File: src/rtl/voting_ballot_collector_pkg.sv
// Shared state encoding and slot-offset helper for the ballot collector.
package voting_ballot_collector_pkg;

   typedef enum logic [1:0] {
      ST_IDLE    = 2'd0,
      ST_COLLECT = 2'd1,
      ST_DONE    = 2'd2
   } state_e;

   // Bit offset of voter idx inside the packed ballot bus.
   function automatic int unsigned vote_slot(input int unsigned idx, input int unsigned n);
      return idx * n;
   endfunction

endpackage

File: src/rtl/voting_ballot_collector.sv
// Collects one vote per distinct voter over valid/ready, drops duplicates,
// and presents the packed ballot bus with done once every voter has voted.
module voting_ballot_collector
   import voting_ballot_collector_pkg::*;
#(
   parameter int N = 2,
   parameter int M = 2
) (
   input  logic                     clk,
   input  logic                     rst,
   input  logic                     start,
   input  logic                     in_valid,
   output logic                     in_ready,
   input  logic [M-1:0]             voter_id,
   input  logic [N-1:0]             vote,
   output logic [(2**M)*N-1:0]      ballots,
   output logic                     done,
   output logic                     dup_err,
   output logic [M:0]               count
);

   localparam int unsigned NV = 2**M;
   localparam logic [M:0]    FULL_CNT = (M+1)'(NV);
   localparam logic [M:0]    CNT_ONE  = {{M{1'b0}}, 1'b1};
   localparam logic [NV-1:0] ONEHOT_0 = {{(NV-1){1'b0}}, 1'b1};

   state_e             state_q, state_d;
   logic [NV*N-1:0]    ballots_q, ballots_d;
   logic [NV-1:0]      seen_q, seen_d;
   logic [M:0]         count_q, count_d;
   logic               in_ready_q, in_ready_d;
   logic               done_q, done_d;
   logic               dup_err_q, dup_err_d;
   logic               accept_s;
   logic [NV-1:0]      voter_onehot_s;

   assign accept_s       = in_valid & in_ready_q;
   assign voter_onehot_s = ONEHOT_0 << voter_id;

   // Next-state and datapath update; start outranks a same-cycle accept.
   always_comb begin
      state_d   = state_q;
      ballots_d = ballots_q;
      seen_d    = seen_q;
      count_d   = count_q;
      dup_err_d = 1'b0;
      case (state_q)
         ST_IDLE, ST_DONE: begin
            if (start) begin
               state_d   = ST_COLLECT;
               ballots_d = '0;
               seen_d    = '0;
               count_d   = '0;
            end else begin
               state_d = state_q;
            end
         end
         ST_COLLECT: begin
            if (start) begin
               ballots_d = '0;
               seen_d    = '0;
               count_d   = '0;
            end else if (accept_s) begin
               if ((seen_q & voter_onehot_s) != '0) begin
                  dup_err_d = 1'b1;
               end else begin
                  ballots_d[vote_slot(int'(voter_id), N) +: N] = vote;
                  seen_d  = seen_q | voter_onehot_s;
                  count_d = count_q + CNT_ONE;
                  if (count_d == FULL_CNT) begin
                     state_d = ST_DONE;
                  end else begin
                     state_d = ST_COLLECT;
                  end
               end
            end else begin
               state_d = ST_COLLECT;
            end
         end
         default: begin
            state_d   = ST_IDLE;
            ballots_d = '0;
            seen_d    = '0;
            count_d   = '0;
         end
      endcase
      in_ready_d = (state_d == ST_COLLECT);
      done_d     = (state_d == ST_DONE);
   end

   // State and output registers with synchronous reset.
   always_ff @(posedge clk) begin
      if (rst) begin
         state_q    <= ST_IDLE;
         ballots_q  <= '0;
         seen_q     <= '0;
         count_q    <= '0;
         in_ready_q <= 1'b0;
         done_q     <= 1'b0;
         dup_err_q  <= 1'b0;
      end else begin
         state_q    <= state_d;
         ballots_q  <= ballots_d;
         seen_q     <= seen_d;
         count_q    <= count_d;
         in_ready_q <= in_ready_d;
         done_q     <= done_d;
         dup_err_q  <= dup_err_d;
      end
   end

   assign in_ready = in_ready_q;
   assign done     = done_q;
   assign dup_err  = dup_err_q;
   assign count    = count_q;
   assign ballots  = ballots_q;

endmodule

File: config.mk
export PLATFORM = asap7
export DESIGN_NAME = voting_ballot_collector
export DESIGN_NICKNAME = d
export VERILOG_FILES = /design/src/rtl/voting_ballot_collector_pkg.sv /design/src/rtl/voting_ballot_collector.sv
export SDC_FILE = /design/constraint.sdc
export NUM_CORES = 1
export LEC_CHECK = 0
export BUFFER_PORTS_ARGS = -buffer_cell BUFx2_ASAP7_75t_R
export CAP_MARGIN = 20
export CORE_AREA = 0.8 0.8 5.9 6.1
export CORNER = BC
export CTS_BUF_LIST = BUFx16f_ASAP7_75t_R
export CTS_CLUSTER_DIAMETER = 5
export DETAILED_ROUTE_END_ITERATION = 10
export DIE_AREA = 0 0 6.7 6.9
export GPL_ROUTABILITY_DRIVEN = 0
export HOLD_SLACK_MARGIN = 3.0
export PLACE_DENSITY = 0.78
export REMOVE_ABC_BUFFERS = 1
export SETUP_SLACK_MARGIN = 15.0
export SLEW_MARGIN = 25
export SYNTH_ARGS = -nofsm -noshare
export SYNTH_HDL_FRONTEND = slang
export SYNTH_SLANG_ARGS = --single-unit
File: constraint.sdc
# times in ps, capacitances in fF
create_clock -name clk -period 310 [get_ports clk]
set_input_delay 62 -clock clk [delete_from_list [all_inputs] [get_ports clk]]
set_output_delay 62 -clock clk [all_outputs]
set_load 2 [all_outputs]
---- After elaboration in Yosys (flattened, before gate mapping) ----
Index checks and enable logic that the tools add are counted.
word-level totals
  register bits ........................... 20
operators by class
  bitwise operators ....................... 5
  eq/ne operators ......................... 8
  shifts and indexed selects .............. 3
  muxes and demuxes ....................... 23
  reductions and logical operators ........ 5
  add/sub/neg operators ................... 2
operators with widths
  operator                  number
  $neg A3 Y34               1
  $shift A2 B34 Y8 const A  1
  $shiftx A2 B34 Y8         1
  $mux W8                   4
  $mux W4                   4
  $pmux W8 S2               1
  $mux W3                   4
  $mux W2                   5
  $bwmux W8                 1
  $pmux W4 S2               1
  $ne A3 B3 Y1 const B      2
  $pmux W3 S2               1
  $and A4 B4 Y4             1
  $eq A2 B1 Y1 const B      2
  $eq A2 B2 Y1 const B      2
  $or A4 B4 Y4              1
  $pmux W2 S2               1
  $reduce_bool A4 Y1        1
  $reduce_or A4 Y1          1
  $shl A1 B2 Y4 const A     1
  $add A3 B1 Y3 const B     1
  $eq A3 B3 Y1 const B      1
  $reduce_and A3 Y1         1
  $logic_not A2 Y1          1
  other kinds (5)           6

---- Depth between registers and ports, before layout ----
Gate-level depths: netlist of run 1.
  depth in word-level cells ............... 8
  gate-level depth with buffers ........... 6

---- Least setup slack after synthesis of run 1 ----
No wires, ideal clock.
  kind .................................... input port to flip-flop
  start ................................... input voter_id[1]
  end ..................................... register ballots_q[1], in the netlist ballots[1]
  slack ................................... 121.1 ps
  cell stages on the path ................. 6
  arrival ................................. 174.2 ps
  path buffers ............................ 1
  library setup time ...................... 14.7 ps
  required time ........................... 295.3 ps
  cell sequence ........................... BUFx6f -> NAND2x1 -> OA211x2 -> OA31x2 -> OR3x1 -> OAI21x1
on the way
  cells in the longest elaborated chain, start to end .. 7
  elaborated cells between the ends (all ways) .. 13
ends and longest elaborated chain
  item                                                   line                            source
  from (decl)                                            voting_ballot_collector.sv:14   input logic [M-1:0] voter_id,
  $neg A3 Y34                                            voting_ballot_collector.sv:67   ballots_d[vote_slot(int'(voter_id), N) +: N] = vote;
  $shiftx A2 B34 Y8 or $shift A2 B34 Y8 (tied branches)  voting_ballot_collector.sv:67
  $bwmux W8                                              voting_ballot_collector.sv:67
  $mux W8                                                voting_ballot_collector.sv:64   if ((seen_q & voter_onehot_s) != '0) begin
  $mux W8                                                voting_ballot_collector.sv:63   end else if (accept_s) begin
  $mux W8                                                voting_ballot_collector.sv:59   if (start) begin
  $pmux W8 S2                                            voting_ballot_collector.sv:47   case (state_q)
  to (signal assigned)                                   voting_ballot_collector.sv:103  ballots_q <= ballots_d;
  to (decl)                                              voting_ballot_collector.sv:28   logic [NV*N-1:0] ballots_q, ballots_d;
Parallel ways exist; a longest one is shown, timed or not. The select of a mux whose other input is x is not followed.
A chain may end at the register's enable or synchronous reset.

---- Worst setup path after layout of run 1 ----
  start ................................... input voter_id[0]
  end ..................................... register ballots_q[1], in the netlist ballots[1]
Same word-level chain as after synthesis.

==> results of run 1 <==
## layer usage
metal / track usage / part of all wire / vias to the layer above
M7: 0 / 0 / -
M6: 0 / 0 / 0
M5: 0.0383 / 0.042 / 0
M4: 0.0285 / 0.097 / 12
M3: 0.139 / 0.50 / 50
M2: 0.136 / 0.35 / 532
M1: - / - / 425
## critical path, delay by kind of cell
family | cells | cell delay (ps)
AOI/OAI and AO/OA | 3 | 73
buffers and inverters | 2 | 29
and+or+nand+nor | 1 | 29
## flip-flops by register name (all words and copies together) (netlist names)
signal / flops
state_q: 1
in_ready: 1
count: 3
seen_q: 4
ballots: 8
dup_err: 1
## worst paths after layout
check,end,slack [ps],cells after the start
hold reg to reg,seen_q[3],41,1
setup / recovery,ballots[1],131,6
setup reg to reg,count[2],140,5
hold / removal,seen_q[3],41,1
## area by class of cell
cell class | count | area, um2
Fill cell | 129 | 9.19
Multi-Input combinational cell | 68 | 6.97
Sequential cell | 18 | 5.25
Timing Repair Buffer | 21 | 1.53
Tap cell | 38 | 1.11
Inverter | 23 | 1.04
Clock buffer | 3 | 0.962
## kinds of logic (layout without fill, tap and decap cells)
family / after synthesis / count (layout) / synth area share
AND/OR/NAND/NOR: 46 / 46 / 0.325
buffers and inverters: 25 / 47 / 0.0931
AO/OA/AOI/OAI: 22 / 22 / 0.193
flip-flops: 18 / 18 / 0.390
## metrics by stage
step           total power, mW  setup slack, ps  area, um2  std cells  hold slack (ps)
2_1_floorplan            0.109              133       13.3        109             38.5
6_report                 0.236              131       16.9        171             40.9
3_3_place_gp             0.116              103       15.9        168             39.6
5_1_grt                  0.241              127       16.9        171             41.8
4_1_cts                  0.237              133       16.9        171             40.6
3_5_place_dp             0.116              101       15.9        168             40.4
## where the power goes
part	leakage [nW]	switching, mW	total [mW]	internal [mW]
Combinational	6.42	0.0138	0.0229	0.00911
Clock	0.978	0.0333	0.122	0.0882
Sequential	2.96	0.00123	0.0915	0.0902
Total	10.4	0.0484	0.236	0.188
## cell usage in the layout, fill, tap and decap left out, types with 2 or more instances in the layout
cell type   n
INVx1      21
BUFx2      21
DFFHQNx1   18
OR3x1       9
NOR2x1      8
NAND2x1     6
AND4x1      5
OR2x2       4
AND2x2      4
AO32x1      4
OA21x2      4
OAI21x1     4
OA211x2     3
OR4x1       3
BUFx16f     3
INVx2       2
AND3x1      2
AND4x2      2
AOI21x1     2
AO21x1      2
NAND3x1     2
==> results by group, run 1 <==
Outcome
  • Status: completed

Route
  • First-pass DRT Iterations: 3
  • DRC: 0
  • M3 wire length: 119 um
  • Iteration-0 DRC Markers: 34
  • ANT nets after route: 0
  • Via density: 5.96
  • Vias: 1019
  • DR WL M4: 23 um
  • M2 wire length: 84 um
  • Post-Route WL: 238 um
  • Avg WL per Cell: 1.39 um

Layout
  • Antenna diodes: 0
  • Layout cell share with drive strength beyond 1: 0.346
  • Area grow syn2layout: 25.1%
  • Final nets: 143
  • Post-layout util: 0.647

Synthesis
  • Top-count cell post-synth: INVx1
  • Top_reg_cell synth: DFFHQNx1
  • Mean Syn Cell Area: 0.121 um2
  • Post-synth top area cell: DFFHQNx1
  • Share of the synthesized area in the top cell type: 0.390
  • Top post-synthesis cells by area: DFFHQNx1, INVx1, OR3x1
  • Post-synthesis async set-or-reset flop share: 0
  • Post-synth top cells: INVx1, DFFHQNx1, OR3x1
  • Syn Inst Count: 111
  • Ys Warns: 1
  • Netlist cell types: 25
  • Synthesized area: 13.5 um2
  • FF+latch count, synth: 18
  • Seq/Total Area, Yosys: 0.390

Critical path
  • Arrival time worst endpoint: 195 ps
  • Critical path class: in -> reg
  • Worst Setup Start Kind: primary input
  • Largest stage delay on the critical path: 34 ps
  • Worst setup startpoint: voter_id[0]
  • Worst Path Max Fanout: 9
  • Worst path required time: 327 ps
  • Worst path slowest cell: OA211x2
  • CP cell instances: BUFx2 > INVx2 > OA211x2 > OA31x2 > OR3x1 > OAI21x1
  • Crit end category: flip-flop
  • Worst r2r src: in_ready

Global routing
  • Global route overflow: 0
  • Global-route wire length before repair: 398 um
  • Vias in the first global route: 963
  • Largest net degree at the start of global routing: 11
  • Total GRT Usage: 0.0697

Floorplanning
  • Num ports: 22
  • Num rows: 19
  • Die height: 6.90 um
  • Starting Density: 0.517
  • Die Span X: 6.70 um
  • Core Area: 26.0 um2
  • Die area: 46.2 um2

Hold path
  • Hold Crit Class: reg -> reg
  • Min-Delay Startpoint: seen_q[3]

Clocking
  • Num CTS Buffers: 3
  • Clk Latency, worst-skew pair: 28 ps
  • CTS max path bufs: 2
  • Hold_buf cts: 0
  • Clock Pin Slew Worst Setup and Hold Paths: 7 ps
  • H-tree depth: 1
  • Resized Gates After CTS: 0
  • Sink Count: 18
  • CTS tree: done
  • Post-CTS Setup Inserts: 0
  • CTS root buf: BUFx16f

STA
  • Least-Margin Pin Slew: 69.6 ps
  • Final setup violation count: 0
  • Setup TNS: 0 ps
  • Fin Clk Skew: 1.31 ps
  • Final hold violations: 0
  • Fin crit period: 179 ps
  • RSZ-0062 raised after global routing: no
  • Tcrit/Tclk final: 0.576
  • Slew margin rel.: 0.783
  • Max Fclk: 5600 MHz
  • Fin. max-slew vios: 0

Place
  • Buffers on Ports: 21
  • Post-DP HPWL: 189 um

Pwr
  • Leak: 10.4 nW
  • Max VDD drop: 7.06 mV
  • PwrDens: 14000 nW/um2

Run
  • Max Cap Viol: 0
Power figures use the tool's default switching activity.
==> inputs of run 2 (changes only) <==
--- a/config.mk
+++ b/config.mk
@@ -5,17 +5,18 @@
 export SDC_FILE = /design/constraint.sdc
 export NUM_CORES = 1
 export LEC_CHECK = 0
+export ABC_AREA = 1
 export BUFFER_PORTS_ARGS = -buffer_cell BUFx2_ASAP7_75t_R
 export CAP_MARGIN = 20
-export CORE_AREA = 0.8 0.8 5.9 6.1
+export CORE_AREA = 0.8 0.8 6.3 6.5
 export CORNER = BC
 export CTS_BUF_LIST = BUFx16f_ASAP7_75t_R
 export CTS_CLUSTER_DIAMETER = 5
 export DETAILED_ROUTE_END_ITERATION = 10
-export DIE_AREA = 0 0 6.7 6.9
+export DIE_AREA = 0 0 7.1 7.3
 export GPL_ROUTABILITY_DRIVEN = 0
 export HOLD_SLACK_MARGIN = 3.0
-export PLACE_DENSITY = 0.78
+export PLACE_DENSITY = 0.79
 export REMOVE_ABC_BUFFERS = 1
 export SETUP_SLACK_MARGIN = 15.0
 export SLEW_MARGIN = 25
==> constraint.sdc (replaced) <==
# times in ps, capacitances in fF
create_clock -name clk -period 185 [get_ports clk]
set_input_delay 37 -clock clk [delete_from_list [all_inputs] [get_ports clk]]
set_output_delay 37 -clock clk [all_outputs]
set_load 2 [all_outputs]
==> run 2 against run 1 <==
  * Worst hold slack got worse by 2.3 ps
  * Synthesized area rose by 19%
  * Power grew 77%
  * Combinational power grew to 2.7 times the previous value
  * Via count grew 5.5%
  * Register-to-register slack got worse by 120 ps
  * Non-clock buffer count increased by 8
  * Wire length is 8.4% higher
  * Design area increased by 19%
  * Core utilization up 0.15 points
  * Sequential cell count unchanged
  * Critical endpoint is now ballots[4]
  * Largest power group unchanged
==> results by group, run 2 <==
Outcome
  • Status: completed

Route
  • Vias: 1075 (+5.5%)
  • Iteration-0 DRC Markers: 6 (-82%)
  • Via density: 5.51 (-7.5%)
  • Post-Route WL: 258 um (+8.4%)
  • First-pass DRT Iterations: 2 (-1)
  • DRC: 0 (unchanged)
  • Avg WL per Cell: 1.32 um (-4.9%)
  • ANT nets after route: 0 (unchanged)

Layout
  • Commonest non-fill, non-tap cells in the layout: INVx1, BUFx2, DFFHQNx1
  • Final nets: 163 (+14%)
  • Commonest non-fill, non-tap cell in the layout: INVx1
  • Layout cell share with drive strength beyond 1: 0.346 (+0.000541)
  • Largest register FFs: 8 (unchanged)
  • Area grow syn2layout: 25.1% (about the same)
  • Antenna diodes: 0 (unchanged)

STA
  • Max Fclk: 6190 MHz
  • Setup TNS: 0 ps (unchanged)
  • Final hold violations: 0 (unchanged)
  • Tcrit/Tclk final: 0.874
  • Least-Margin Pin Slew: 46.1 ps (-23.5 ps)
  • Slew margin rel.: 0.856 (+0.0735)
  • Fin crit period: 162 ps
  • Final setup violation count: 0 (unchanged)
  • Fin Clk Skew: 1.21 ps (-0.100 ps)
  • Fin. max-slew vios: 0 (unchanged)
  • Hold Slack: 38.6 ps (-2.28 ps)
  • RSZ-0062 raised after global routing: no

Clocking
  • CTS tree: done
  • H-tree depth: 1 (unchanged)
  • Num CTS Buffers: 3 (unchanged)
  • Post-CTS Setup Inserts: 0 (unchanged)
  • CTS root buf: BUFx16f
  • Sink Count: 18 (unchanged)
  • Clock Pin Slew Worst Setup and Hold Paths: 7 ps (about the same)
  • Clk Latency, worst-skew pair: 28 ps (about the same)
  • CTS max path bufs: 2 (unchanged)

Synthesis
  • Xor-xnor portion of the synthesized cell area: 0 (unchanged)
  • Mean Syn Cell Area: 0.127 um2 (+4.9%)
  • Synthesized area: 16.0 um2 (+19%)
  • Top post-synthesis cells by area: DFFHQNx1, NAND3x1, AOI21x1
  • FF+latch count, synth: 18 (unchanged)
  • Complex-gate fraction of the synthesized area: 0.196 (+0.00372)
  • Post-synth top cells: INVx1, DFFHQNx1, AOI21x1, NAND2x1, NAND3x1
  • Seq/Total Area, Yosys: 0.327 (-0.0623)
  • Ys Warns: 1 (unchanged)
  • Largest family of logic cells by synthesized area: simple AND/OR/NAND/NOR gates
  • Share of the synthesized area in the top cell type: 0.327 (-0.0623)
  • Post-synthesis async set-or-reset flop share: 0 (unchanged)
  • Post-synth top area cell: DFFHQNx1
  • Netlist cell types: 20 (-20%)
  • Adder and majority gate portion of the synthesized area: 0 (unchanged)
  • Simple-Gate Fraction of Synth Area: 0.360 (+0.0353)
  • Top_reg_cell synth: DFFHQNx1
  • Syn Inst Count: 126 (+14%)
  • Top-count cell post-synth: INVx1

Critical path
  • R2r setup slk: 23 ps (-116 ps)
  • Setup crit end: ballots[4]
  • Worst r2r src: seen_q[0]
  • Crit end category: flip-flop
  • Worst setup startpoint: seen_q[0]
  • Worst Path Max Fanout: 8 (-1)
  • Worst Setup Start Kind: flip-flop
  • R2r worst-path depth: 8 (+3)
  • Worst path required time: 202 ps (-125 ps)
  • RR Endpoint: ballots[4]
  • Arrival time worst endpoint: 179 ps (-17 ps)
  • Critical path class: reg -> reg

Floorplanning
  • Core Area: 30.9 um2 (+19%)
  • Starting Density: 0.519 (+0.00127)
  • Num ports: 22 (unchanged)
  • Die area: 51.8 um2 (+12%)
  • Num rows: 21 (+2)
  • Die Span X: 7.10 um (+6.0%)
  • Die height: 7.30 um (+5.8%)

Hold path
  • Hold Crit Class: in -> reg

Pwr
  • Leak: 12.3 nW (+19%)
  • Total power: 0.418 mW (+77%)
  • PwrDens: 20800 nW/um2 (+49%)
  • Max VDD drop: 12.7 mV (+80%)

Global routing
  • Largest net degree at the start of global routing: 13 (+2)
  • Vias in the first global route: 1101 (+14%)
  • Global route overflow: 0 (unchanged)
  • Total GRT Usage: 0.0696 (-0.0000830)
  • Global-route wire length before repair: 452 um (+14%)

Place
  • Post-DP HPWL: 215 um (+13%)
  • Buffers on Ports: 21 (unchanged)

Run
  • Max Cap Viol: 0 (unchanged)
==> run 2: cell count changes after synthesis, moves of 4 or more <==
cell	before	now
AND4x1	5	0
NOR2x1	8	2
AOI21x1	2	13
OAI21x1	4	9
NOR3x1	0	4
NAND3x1	2	10
NAND2x1	6	13
NOR2x2	0	6
OR3x1	9	0
OR2x2	4	0
==> run 2: through the flow <==
stage | cells | worst slack [ps] | utilization | instance area [um2]
after CTS | 195 | 16.7 | 0.645 | 19.9
after floorplan | 121 | -14.7 | - | 15.4
after global routing | 195 | 15.7 | 0.649 | 20.1
final | 195 | 23.4 | 0.649 | 20.1
after detailed placement | 192 | 0.300 | 0.614 | 19.0
after global placement | 192 | 3.43 | 0.614 | 19.0
==> run 2: repair_timing <==
item | 4_1_cts | 5_1_grt
resized for setup | 0 | 2
endpoints found under the setup margin | 0 | 8
hold buffers | 0 | 0
==> run 2: how the worst min path moves through the flow <==
stage                   start  slack (ps)    endpoint  depth (start not counted)
floorplan                 rst          32  ballots[0]                          1
global placement    seen_q[0]          38   seen_q[0]                          1
detailed placement  seen_q[0]          39   seen_q[0]                          1
CTS                       rst          39  ballots[7]                          3
global route              rst          40  ballots[7]                          3
finish                    rst          39  ballots[7]                          3
==> run 2: metal layers <==
metal,vias to the layer above,wire length (um),global-route usage,part of all wire
M1,450,-,-,-
M2,562,91,0.132,0.35
M3,40,140,0.156,0.54
M4,23,14,0.0213,0.054
M5,0,11,0.0276,0.043
M6,0,0,0,0
M7,-,0,0,0
==> run 2: power breakdown <==
group	internal [mW]	switching, mW
sequential	0.152	0.00204
clock	0.148	0.0556
combinational	0.0221	0.0386
total	0.321	0.0963
==> run 2: kinds of logic (layout without fill, tap and decap cells) <==
family	count (synthesis)	in the layout
DFF	18	18
AOI/OAI and AO/OA	28	28
buffers and inverters	31	58
and+or+nand+nor	49	49
==> run 2: cell type report <==
class | count | area, um2
sequential | 18 | 5.25
clock buffer | 3 | 0.962
multi-input combinational | 77 | 9.04
inverter | 26 | 1.24
fill | 153 | 10.9
tap | 42 | 1.22
timing repair buffer | 29 | 2.35
==> run 2: critical path: stages (launching register included) <==
cell and delay, ps:
DFFHQNx1 42, NOR3x1 15, NOR2x2 14, NAND2x1 15, OAI21x1 12, NAND2x2 13
BUFx6f 18, OAI21x1 10, AOI21x1 9
==> inputs of run 3 (changes only) <==
==> constraint.sdc (replaced) <==
# times in ps, capacitances in fF
create_clock -name clk -period 150 [get_ports clk]
set_input_delay 30 -clock clk [delete_from_list [all_inputs] [get_ports clk]]
set_output_delay 30 -clock clk [all_outputs]
set_load 2 [all_outputs]
==> run 3 against run 2 <==
  * Sequential share of layout area down 2.7 points
  * Highest routed layer unchanged
  * The flow now finishes with violations (negative setup slack)
  * Clock-buffer cell count stayed put
  * Maximum frequency rose by 1.1%
  * Combinational power increased by 59%
  * Wire length grew 13%
  * Critical path type unchanged
  * Global-route usage is 0.59 points higher
  * Design area increased by 11%
==> results by group, run 3 (same netlist as run 2, synthesis figures left out) <==
STA
  • Fin crit period: 160 ps (-1.80 ps)
  • Fin Clk Skew: 1.19 ps (-0.0128 ps)
  • Fin. max-slew vios: 0 (unchanged)
  • Tcrit/Tclk final: 1.07 (+0.192)
  • Final hold violations: 0 (unchanged)
  • Least-Margin Pin Slew: 46.7 ps (+0.665 ps)
  • Setup TNS: -81.0 ps (-81.0 ps)
  • Final WS setup: -9.83 ps (-33.2 ps)
  • Max Fclk: 6260 MHz (+1.1%)
  • Final setup violation count: 12 (+12)
  • RSZ-0062 raised after global routing: yes
  • Slew margin rel.: 0.854 (-0.00208)

Route
  • Iteration-0 DRC Markers: 30 (+24)
  • DRC: 0 (unchanged)
  • First-pass DRT Iterations: 2 (unchanged)
  • Via density: 5.43 (-1.4%)
  • Avg WL per Cell: 1.38 um (+4.1%)
  • Post-Route WL: 292 um (+13%)
  • ANT nets after route: 0 (unchanged)
  • Vias: 1152 (+7.2%)

Run
  • Max Cap Viol: 0 (unchanged)

Global routing
  • Vias in the first global route: 1145 (+4.0%)
  • Global-route wire length before repair: 486 um (+7.5%)
  • Largest net degree at the start of global routing: 11 (-2)
  • Total GRT Usage: 0.0755 (+0.00592)
  • Global route overflow: 0 (unchanged)

Clocking
  • Clock Pin Slew Worst Setup and Hold Paths: 8 ps (about the same)
  • Hold_buf cts: 0 (unchanged)
  • CTS tree: done
  • CTS max path bufs: 2 (unchanged)
  • CTS root buf: BUFx16f
  • Num CTS Buffers: 3 (unchanged)
  • Clk Latency, worst-skew pair: 28 ps (about the same)
  • H-tree depth: 1 (unchanged)
  • Sink Count: 18 (unchanged)

Critical path
  • Arrival time worst endpoint: 176 ps (-3 ps)
  • CP cell instances: NOR3x1 > NOR2x2 > NAND2x1 > OAI21x1 > NAND2x2 > BUFx6f > OAI21x1 > AOI21x1
  • Worst Path Max Fanout: 8 (unchanged)
  • Critical path class: reg -> reg
  • R2r setup slk: -10 ps (-33 ps)
  • Worst Setup Start Kind: flip-flop
  • Largest stage delay on the critical path: 40 ps (-3 ps)
  • Top cell by count, worst path: OAI21x1
  • Crit end category: flip-flop
  • Worst path slowest cell: DFFHQNx1
  • Cell family with most CP delay: simple AND/OR/NAND/NOR gates
  • Worst path required time: 166 ps (-36 ps)
  • CP bufs+invs: 1 (unchanged)

Pwr
  • Leak: 15.0 nW (+22%)
  • Total power: 0.540 mW (+29%)
  • Max VDD drop: 15.5 mV (+22%)
  • PwrDens: 24100 nW/um2 (+16%)

Floorplanning
  • Num rows: 21 (unchanged)
  • Die height: 7.30 um (unchanged)
  • Core Area: 30.9 um2 (unchanged)
  • Die area: 51.8 um2 (unchanged)
  • Die Span X: 7.10 um (unchanged)
  • Starting Density: 0.519 (unchanged)
  • Num ports: 22 (unchanged)

Layout
  • Layout cell share with drive strength beyond 1: 0.465 (+0.118)
  • Final std cells w/o fill: 212 (+8.7%)
  • Antenna diodes: 0 (unchanged)
  • Filler Cell Count: 151 (-1.3%)
  • Area grow syn2layout: 39.5%
  • Commonest non-fill, non-tap cell in the layout: INVx1
  • Multi-input gate area: 9.65 um2 (+6.8%)
  • Sequential cell area: 5.25 um2 (unchanged)
  • Largest register FFs: 8 (unchanged)
  • Commonest non-fill, non-tap cells in the layout: INVx1, BUFx3, BUFx2
  • Final instance area: 22.4 um2 (+11%)
  • Final nets: 180 (+10%)
  • Post-layout util: 0.723 (+0.0745)

Place
  • DP Area: 20.0 um2 (+5.5%)
  • Post-DP HPWL: 222 um (+3.5%)
  • Buffers on Ports: 21 (unchanged)
  • Placed Cells: 204 (+6.3%)

Outcome
  • Status: finished, violations left
  • Failing checks: negative setup slack

Hold path
  • Hold Crit Class: in -> reg
[run 3: cell types whose count changed in the layout (fill, tap and decap cells not counted), sizes merged]
cell,change
BUF,+17
[run 3: worst paths after layout]
path,startpoint,cells past startpoint,endpoint
worst max-delay path,seen_q[1],8,ballots[5]
worst min-delay path,rst,3,ballots[4]
worst max register to register,seen_q[1],8,ballots[5]
worst min register to register,ballots[3],3,ballots[3]
[run 3: final cells by class]
cell class,instances,share of cell area
clock buffers,3,0.0430
inverters,26,0.0561
repair buffers,46,0.180
multi-input cells,77,0.432
flip-flops and latches,18,0.235
well taps,42,0.0548
[run 3: report_power, final]
part           total (mW)  internal (mW)  leakage, nW  switching (mW)
sequential          0.189          0.187         2.96         0.00199
combinational      0.0966         0.0397         11.1          0.0569
clock               0.254          0.182        0.978          0.0719
[run 3: worst min-delay path, stage by stage]
cell     delay (ps)
BUFx2            12
BUFx3            19
AOI21x1           8
[run 3: metal layers]
metal | vias up | wire, um | track usage
M1 | 482 | - | -
M3 | 43 | 157 | 0.171
M6 | 0 | 0 | 0
M4 | 21 | 14 | 0.0237
M7 | - | 0 | 0
M2 | 606 | 104 | 0.141
M5 | 0 | 15 | 0.0302
[run 3: metrics by stage]
| stage | hold slack, ps | worst slack, ps |
|---|---|---|
| floorplan | 24.7 | -49.7 |
| global placement | 43.7 | -22.3 |
| detailed placement | 44.0 | -25.3 |
| CTS | 31.7 | -6.06 |
| global route | 32.7 | -15.7 |
| finish | 31.4 | -9.83 |
[run 3: what timing repair did]
item / CTS / global route
setup endpoints to repair: 18 / 18
gates cloned: 1 / 0
setup buffers: 1 / 3
pin swaps: 10 / 21
gates resized for setup: 13 / 4
